`config.mk`:
```
export PLATFORM = ihp-sg13g2
export DESIGN_NAME = stream_demux_1ton
export DESIGN_NICKNAME = d
export VERILOG_FILES = /design/src/rtl/stream_demux_1ton_pkg.sv /design/src/rtl/stream_hold_reg.sv /design/src/rtl/stream_demux_1ton.sv
export SDC_FILE = /design/constraint.sdc
export NUM_CORES = 1
export LEC_CHECK = 0
export BUFFER_PORTS_ARGS = -buffer_cell sg13g2_buf_2
export CAP_MARGIN = 20
export CORE_UTILIZATION = 45
export CTS_BUF_LIST = sg13g2_buf_8
export CTS_CLUSTER_DIAMETER = 80
export DETAILED_ROUTE_END_ITERATION = 7
export GPL_ROUTABILITY_DRIVEN = 0
export PLACE_DENSITY = 0.76
export SYNTH_ARGS = -nofsm -noshare
export SYNTH_HDL_FRONTEND = slang
export SYNTH_SLANG_ARGS = --single-unit
export TNS_END_PERCENT = 100
```
`constraint.sdc`:
```
create_clock -name clk -period 1.6 [get_ports clk]
set_input_delay 0.16 -clock clk [delete_from_list [all_inputs] [get_ports clk]]
set_output_delay 0.16 -clock clk [all_outputs]
set_load 0.02 [all_outputs]
```
`src/rtl/stream_demux_1ton_pkg.sv`:
```
// Shared definitions for the 1:N stream demultiplexer: FSM state encoding
// and the select range check.
package stream_demux_1ton_pkg;

  typedef enum logic [1:0] {
    ST_IDLE = 2'd0,
    ST_PKT  = 2'd1,
    ST_DROP = 2'd2
  } state_e;

  // Out-of-range codes only exist when the channel count is not a power of 2.
  function automatic logic sel_valid(input int unsigned sel, input int unsigned num_ch);
    return sel < num_ch;
  endfunction

endpackage

```
`src/rtl/stream_hold_reg.sv`:
```
// One-entry valid/ready holding register. A load always wins over a take, so
// the entry can be refilled in the same cycle it drains.
module stream_hold_reg #(
  parameter int W = 8
) (
  input  logic         clk,
  input  logic         rst,
  input  logic         load_i,
  input  logic [W-1:0] data_i,
  input  logic         take_i,
  output logic         valid_o,
  output logic [W-1:0] data_o
);

  logic         valid_q, valid_d;
  logic [W-1:0] data_q, data_d;

  always_comb begin
    valid_d = valid_q;
    data_d  = data_q;
    if (load_i) begin
      valid_d = 1'b1;
      data_d  = data_i;
    end else if (take_i) begin
      valid_d = 1'b0;
    end
  end

  always_ff @(posedge clk) begin
    if (rst) begin
      valid_q <= 1'b0;
      data_q  <= '0;
    end else begin
      valid_q <= valid_d;
      data_q  <= data_d;
    end
  end

  assign valid_o = valid_q;
  assign data_o  = data_q;

endmodule

```
`src/rtl/stream_demux_1ton.sv`:
```
// Registered 1:N packet demultiplexer. The channel is locked on the first beat
// of a packet; packets with an out-of-range select are dropped and flagged.
//
// Handshake: a beat moves on any interface at a rising edge where valid and
// ready are both high; valid is never withdrawn and payload never changes
// before that edge (except under rst).
module stream_demux_1ton
  import stream_demux_1ton_pkg::*;
#(
  parameter int DATA_W = 8,
  parameter int NUM_CH = 4,
  parameter int SEL_W  = $clog2(NUM_CH)
) (
  input  logic                     clk,
  input  logic                     rst,
  input  logic [DATA_W-1:0]        in_data,
  input  logic [SEL_W-1:0]         in_sel,
  input  logic                     in_last,
  input  logic                     in_valid,
  output logic                     in_ready,
  output logic [NUM_CH*DATA_W-1:0] out_data,
  output logic [NUM_CH-1:0]        out_last,
  output logic [NUM_CH-1:0]        out_valid,
  input  logic [NUM_CH-1:0]        out_ready,
  output logic                     err_sel,
  output logic [1:0]               dbg_state_o
);

  localparam int HW = SEL_W + 1 + DATA_W;

  state_e            state_q, state_d;
  logic [SEL_W-1:0]  cur_ch_q, cur_ch_d;
  logic              err_q, err_d;

  logic              hold_v;
  logic [HW-1:0]     hold_data;
  logic [SEL_W-1:0]  hold_ch;
  logic              hold_last;
  logic [DATA_W-1:0] hold_payload;

  logic              load;
  logic [SEL_W-1:0]  load_ch;
  logic              out_take;
  logic              accept;
  logic              start_ok;
  logic [NUM_CH-1:0] valid_fan;

  assign {hold_ch, hold_last, hold_payload} = hold_data;

  always_comb begin
    valid_fan = '0;
    for (int k = 0; k < NUM_CH; k++) begin
      if (hold_v && hold_ch == SEL_W'(k)) valid_fan[k] = 1'b1;
    end
  end

  // Only the selected channel's ready matters; the others are masked off by valid_fan.
  assign out_take = |(valid_fan & out_ready);
  assign in_ready = !rst && (state_q == ST_DROP || !hold_v || out_take);
  assign accept   = in_valid && in_ready;
  assign start_ok = sel_valid(32'(in_sel), 32'(NUM_CH));

  always_comb begin
    state_d  = state_q;
    cur_ch_d = cur_ch_q;
    err_d    = 1'b0;
    load     = 1'b0;
    load_ch  = cur_ch_q;
    case (state_q)
      ST_IDLE: begin
        if (accept) begin
          if (start_ok) begin
            load     = 1'b1;
            load_ch  = in_sel;
            cur_ch_d = in_sel;
            if (!in_last) state_d = ST_PKT;
          end else begin
            err_d = 1'b1;
            if (!in_last) state_d = ST_DROP;
          end
        end
      end
      ST_PKT: begin
        if (accept) begin
          load = 1'b1;
          if (in_last) state_d = ST_IDLE;
        end
      end
      ST_DROP: begin
        if (accept && in_last) state_d = ST_IDLE;
      end
      default: state_d = ST_IDLE;
    endcase
  end

  always_ff @(posedge clk) begin
    if (rst) begin
      state_q  <= ST_IDLE;
      cur_ch_q <= '0;
      err_q    <= 1'b0;
    end else begin
      state_q  <= state_d;
      cur_ch_q <= cur_ch_d;
      err_q    <= err_d;
    end
  end

  stream_hold_reg #(
    .W(HW)
  ) u_hold (
    .clk    (clk),
    .rst    (rst),
    .load_i (load),
    .data_i ({load_ch, in_last, in_data}),
    .take_i (out_take),
    .valid_o(hold_v),
    .data_o (hold_data)
  );

  assign out_data    = {NUM_CH{hold_payload}};
  assign out_last    = {NUM_CH{hold_last}};
  assign out_valid   = valid_fan;
  assign err_sel     = err_q;
  assign dbg_state_o = state_q;

endmodule

```
==> results of run 1 <==
layout make-up:
cell class	count	area (sq um)
clock inverters	1	5.443
repair buffers	64	571.5
flip-flops and latches	15	734.8
fillers	204	1519
inverters	1	5.443
tie cells	17	123.4
multi-input cells	62	725.8
clock buffers	5	117.9
tightest hold or removal path: stages:
cell and delay, ns:
buf_2 0.07, a21oi_1 0.07, nor3_1 0.04
sequential cells by signal, indices dropped and copies added, names as in the netlist:
name / count
u_hold.valid_o: 1
dbg_state_o: 1
u_hold.data_o: 11
cur_ch_q: 2
placed cells by master (no fill, tap or decap), types with 3 or more instances in the layout:
master and n:
buf_1 5, buf_2 59, buf_8 5, mux2_1 13, nor2_1 3, nor3_1 3
tiehi 15, nor2b_1 25, dfrbpq_1 15, nand2_1 3
worst min-delay path by stage:
stage | to | cells past startpoint
after floorplan | u_hold.valid_o | 2
after global placement | u_hold.data_o[10] | 2
after detailed placement | u_hold.data_o[10] | 2
after CTS | u_hold.data_o[10] | 3
after global routing | dbg_state_o[0] | 3
final | u_hold.data_o[10] | 3
power by group:
part | total (mW) | switching [mW] | internal (mW)
Combinational | 0.194 | 0.0991 | 0.0952
Sequential | 0.559 | 0.0173 | 0.542
Clock | 0.336 | 0.105 | 0.231
Total | 1.09 | 0.221 | 0.868
metal layers:
layer	wire (um)	share of wire (%)	vias to the layer above	global-route usage (%)
Metal1	-	-	436	-
Metal2	2242	60	325	17.01
Metal3	1448	39	12	7.505
Metal4	46	1.2	0	0
Metal5	0	0	-	0
metrics by stage:
step | hold WS [ns] | power, mW
after floorplan | 0.2868 | 0.7061
after global placement | 0.3224 | 0.7542
after detailed placement | 0.3265 | 0.7584
after CTS | 0.2299 | 1.099
after global routing | 0.2523 | 1.139
final | 0.2335 | 1.090
cell families after synthesis:
kind of cell,count (synthesis)
AND/OR/NAND/NOR,45
buffers and inverters,43
multiplexers,15
flip-flops,15
other,2
AO/OA/AOI/OAI,2
==> key figures, run 1 <==
Synth
  • Synth Register Bits: 15
  • Yosys top cell by area: dfrbpq_1
  • Synthesized instance count: roughly 120
  • Mux share of post-synthesis cell area: 15.31%
  • Count of cell types in the netlist: 23
  • Top cell type's share of synthesized area: 40.79%
  • Syn Area/Cell: 14.77 sq um
  • Cell Area, Synth: 0.001802 sq mm
  • Xor and xnor area share after synthesis: 0%
  • Top cells by count, synth: 41 x buf_1, 25 x nor2b_1, 15 x dfrbpq_1, 13 x mux2_1
  • Main flop type after synthesis: dfrbpq_1
  • Post-synthesis compound-gate area fraction: a little over 1%
  • Combinational family with the most area after synthesis: simple AND/OR/NAND/NOR gates
  • Simple-gate portion of the synthesized area: 23.97%
  • Synth top area cells: dfrbpq_1 41%, buf_1 17%, mux2_1 13%
  • Sequential cell area fraction in the yosys report: 40.79%
  • YS warnings: 1
  • Most frequent cell after synthesis: buf_1

Clocking
  • CTS tree: built
  • Clock sinks: 15
  • Num CTS Buffers: 5
  • Post-CTS Setup Repair Bufs: 0
  • Worst-path clk slew: 0.02 ns
  • Post-CTS Hold Buffers: 0
  • CTS Root Buffer Type: buf_8
  • Clock buffer depth: 2
  • Worst skew pair latency: 0.14 ns
  • # resized after CTS: 0
  • CTS H-tree lvls: 2

Detailed routing
  • Count of TritonRoute iterations in the first routing pass: 2
  • DRC viols: 0
  • Routed len/inst: roughly 23 um
  • Final ANT Viol Nets: 0
  • WL final: between 3000 and 4000 um
  • Initial DRC count: 56
  • Vias: 773
  • Via density: 4.685

Status
  • Status: completed

STA
  • Total Neg Setup Slack: 0 ns
  • Setup WS post-layout: 0.3119 ns
  • Fin. Hold Viols: 0
  • RSZ-0062 raised after global routing: false
  • Pins over their fanout limit: 0
  • Final Setup Violations: 0
  • Tmin final: between 1 and 1.5 ns
  • Slew headroom: 90.15%
  • Max Transition Viols Final: 0
  • Setup Skew: between 0.0006 and 0.0007 ns
  • Final period util: approximately four fifths
  • Slew @ Worst Pin: between 0.2 and 0.25 ns
  • Max frequency: 776.3 MHz

Worst hold path
  • HP Start: in_valid
  • Hold WC Path Type: primary input to register

Power
  • Leak: 111.8 nW
  • PwrDens: 477.0 mW/mm^2
  • Peak supply drop: roughly 0.0032 V

Critical path
  • Slowest CP cell: dfrbpq_1
  • Worst setup startpoint: u_hold.data_o[9]
  • WP buf/inv: 1
  • Worst r2r path cells: 5
  • CP Data Arrival Time: 1.31 ns
  • Largest delay contributor family on the critical path: simple AND/OR/NAND/NOR gates
  • Cell Chain, Critical Path: nand2b_1 -> and3_2 -> nor3_2 -> buf_1 -> mux2_1
  • Maximum fanout along the worst path: 8
  • Crit-path max cell delay: between 0.2 and 0.25 ns
  • RR Startpoint: u_hold.data_o[9]
  • Cell count along the critical path: 5
  • Req. time, crit path: 1.62 ns
  • Nature of the critical path endpoint: register
  • CP Launch Type: register
  • Crit Reg-Reg Endpoint: u_hold.data_o[2]
  • R2r setup slk: 0.31 ns
  • Setup crit end: u_hold.data_o[2]
  • CP Class: register to register

Layout
  • Final Cell Area: 0.002284 sq mm
  • Number of diodes: 0
  • Proportion of layout cells with a drive suffix above 1: between 40% and 50%
  • Post-route insts no fill: ~170
  • Synthesis-to-finish area growth: 26.79%
  • Total Nets Final: approximately 180
  • Final core occ: about three fifths

GRT
  • First-pass GRT wire length: around 5700 um
  • Largest net degree at the start of global routing: 9
  • Vias in the first global route: 800
  • Grt ovf: 0
  • Initial antenna violation count: 0
  • GRT Total Usage: around 5.8%

Die
  • # Taps: 0
  • Io pins: 62
  • Core Rows: 16
  • Die width: 98.28 um
  • DIE HEIGHT: 98.28 um
  • Die area: 0.009658 sq mm
  • Core box area: roughly 0.0038 sq mm
  • Initial Util: 47.38%

Place
  • Placed Area: 0.002161 sq mm
  • Inst Count DP: between 150 and 200
  • HPWL after DPL: 3199 um
  • DP Worst Slack: 0.3054 ns
  • PortBufs: 59

Run
  • Max-cap violations: 0
No activity file was read; power rests on OpenSTA's default activity.
==> run 2: changes to the inputs <==
clock period = 1.25 ns   (was 1.6 ns; I/O delays follow)
==> run 2 against run 1 <==
Non-clock buffer count up 4. Clock skew hardly changed. Sequential power is 28% higher. Die area stayed put. Final cell count up 2.4%. Wire length grew 0.29%. Hold slack got worse by 0.024 ns. Critical path type unchanged.
==> key figures, run 2 (synthesis results as in run 1) <==
Status
  • Status: completed

Critical path
  • Largest delay contributor family on the critical path: simple AND/OR/NAND/NOR gates
  • Slowest CP cell: dfrbpq_1
  • CP Launch Type: register
  • RR Startpoint: u_hold.data_o[9]
  • Nature of the critical path endpoint: register
  • WP buf/inv: 1 (unchanged)
  • CP Class: register to register
  • CP Data Arrival Time: 1.13 ns (-0.18 ns)
  • Req. time, crit path: 1.27 ns (-0.35 ns)
  • Cell count along the critical path: 5 (unchanged)
  • Maximum fanout along the worst path: 8 (unchanged)
  • Crit-path max cell delay: 0.23 ns (about the same)
  • Cell Chain, Critical Path: nand2b_1 -> and3_2 -> nor3_2 -> buf_1 -> mux2_1
  • Worst setup startpoint: u_hold.data_o[9]
  • Worst r2r path cells: 5 (unchanged)

Detailed routing
  • Vias: 783 (+1.3%)
  • Via density: 4.633 (-1.1%)
  • Initial DRC count: 45 (-20%)
  • DRC viols: 0 (unchanged)
  • Count of TritonRoute iterations in the first routing pass: 4 (+2)
  • WL final: 3748 um (+0.29%)
  • Final ANT Viol Nets: 0 (unchanged)
  • Routed len/inst: 22.18 um (-2.1%)

STA
  • Final Setup Violations: 0 (unchanged)
  • Max Transition Viols Final: 0 (unchanged)
  • Final period util: 89.07% (+8.6 points)
  • Fin. Hold Viols: 0 (unchanged)
  • Setup Skew: 0.0008809 ns (+0.0001987 ns)
  • Total Neg Setup Slack: 0 ns (unchanged)
  • RSZ-0062 raised after global routing: false
  • Pins over their fanout limit: 0 (unchanged)
  • Slew headroom: 92.28% (+2.1 points)
  • Tmin final: 1.113 ns (-0.1748 ns)
  • Slew @ Worst Pin: 0.1937 ns (-0.05342 ns)
  • Min Hold Slack: 0.2099 ns (-0.02354 ns)
  • Max frequency: 898.2 MHz (+16%)

Layout
  • Most frequent cells in the layout: 59 x buf_2, 25 x nor2b_1, 15 x dfrbpq_1, 15 x tiehi, 13 x mux2_1
  • Total Nets Final: 188 (+2.2%)
  • Post-route insts no fill: 169 (+2.4%)
  • Proportion of layout cells with a drive suffix above 1: 42.01% (-1.0 points)
  • Number of diodes: 0 (unchanged)
  • Most common cell after layout, fill and taps aside: buf_2
  • Synthesis-to-finish area growth: 28.40%
  • Largest register FFs: 11 (unchanged)
  • Total of fill cells in the finished design: 208 (+2.0%)

Power
  • Sequential share of power: 51.2% (about the same)
  • Leak: 108.2 nW (-3.1%)
  • Sw Ratio: 20.44% (+0.14 points)
  • Clock share of power: 30.9% (about the same)
  • Peak supply drop: 0.004512 V (+42%)
  • Comb pwr share: 18.0% (+0.2 points)
  • Pint: 1.113 mW (+28%)
  • PwrDens: 605.0 mW/mm^2 (+27%)
  • Pwr Total: 1.400 mW (+28%)
  • Sw Pwr: 286.1 uW (+29%)

Clocking
  • Num CTS Buffers: 5 (unchanged)
  • Post-CTS Hold Buffers: 0 (unchanged)
  • Worst skew pair latency: 0.14 ns (about the same)
  • Clock sinks: 15 (unchanged)
  • Post-CTS Setup Repair Bufs: 0 (unchanged)
  • CTS Root Buffer Type: buf_8
  • Worst-path clk slew: 0.02 ns (about the same)
  • # resized after CTS: 0 (unchanged)
  • CTS tree: built
  • CTS H-tree lvls: 2 (unchanged)
  • Clock buffer depth: 2 (unchanged)

Place
  • Inst Count DP: 163 (+2.5%)
  • HPWL after DPL: 3152 um (-1.5%)
  • PortBufs: 59 (unchanged)

Worst hold path
  • Hold WC Path Type: primary input to register
  • Cells on Worst Hold Path: 3 (unchanged)
  • HP Start: in_valid

GRT
  • Vias in the first global route: 800 (unchanged)
  • Initial antenna violation count: 0 (unchanged)
  • GRT Total Usage: 5.612% (-0.20 points)
  • Largest net degree at the start of global routing: 9 (unchanged)
  • First-pass GRT wire length: 5580 um (-2.1%)
  • Grt ovf: 0 (unchanged)

Die
  • Core Rows: 16 (unchanged)
  • Io pins: 62 (unchanged)
  • DIE HEIGHT: 98.28 um (unchanged)
  • Core box area: 0.003803 sq mm (unchanged)
  • Die area: 0.009658 sq mm (unchanged)
  • Initial Util: 47.38% (unchanged)
  • Die width: 98.28 um (unchanged)
  • # Taps: 0 (unchanged)

Run
  • Max-cap violations: 0 (unchanged)
[run 2: cell types whose count changed in the layout (fill, tap and decap cells not counted)]
cell and change:
buf_1 +4
[run 2: metrics by stage]
step / utilization, % / instance area (sq um) / setup WS, ns
detailed placement: 57.59 / 2190 / 0.1488
CTS: 60.83 / 2313 / 0.1407
global route: 60.83 / 2313 / 0.06274
global placement: 57.59 / 2190 / 0.1964
finish: 60.83 / 2313 / 0.1366
floorplan: - / 1911 / 0.2925
[run 2: metal layers]
layer | track usage [%] | wire length (um)
Metal5 | 0 | 0
Metal4 | 0 | 82
Metal3 | 7.157 | 1433
Metal2 | 16.55 | 2233
[run 2: power groups by stage]
stage / sequential (mW) / clock (mW) / combinational (mW)
final: 0.716 / 0.432 / 0.251
after global routing: 0.722 / 0.458 / 0.269
after CTS: 0.717 / 0.439 / 0.253
after detailed placement: 0.721 / 0 / 0.252
after global placement: 0.718 / 0 / 0.250
after floorplan: 0.714 / 0 / 0.189
[run 2: final timing paths]
path         slack [ns]                end
max reg2reg        0.14   u_hold.data_o[8]
min                0.21  u_hold.data_o[10]
min reg2reg        0.34  u_hold.data_o[10]
max                0.14   u_hold.data_o[8]
[run 2: worst min-delay path, cell delays in order]
cell,delay [ns]
buf_2,0.07
a21oi_1,0.07
nor3_1,0.05
[run 2: cell type report]
| cell class | count | area [sq um] | area share, % |
|---|---|---|---|
| clock buffers | 5 | 117.9 | 5.098 |
| clock inverters | 1 | 5.443 | 0.2353 |
| inverters | 1 | 5.443 | 0.2353 |
| multi-input cells | 62 | 725.8 | 31.37 |
| flip-flops and latches | 15 | 734.8 | 31.76 |
| tie cells | 17 | 123.4 | 5.333 |
| repair buffers | 68 | 600.6 | 25.96 |
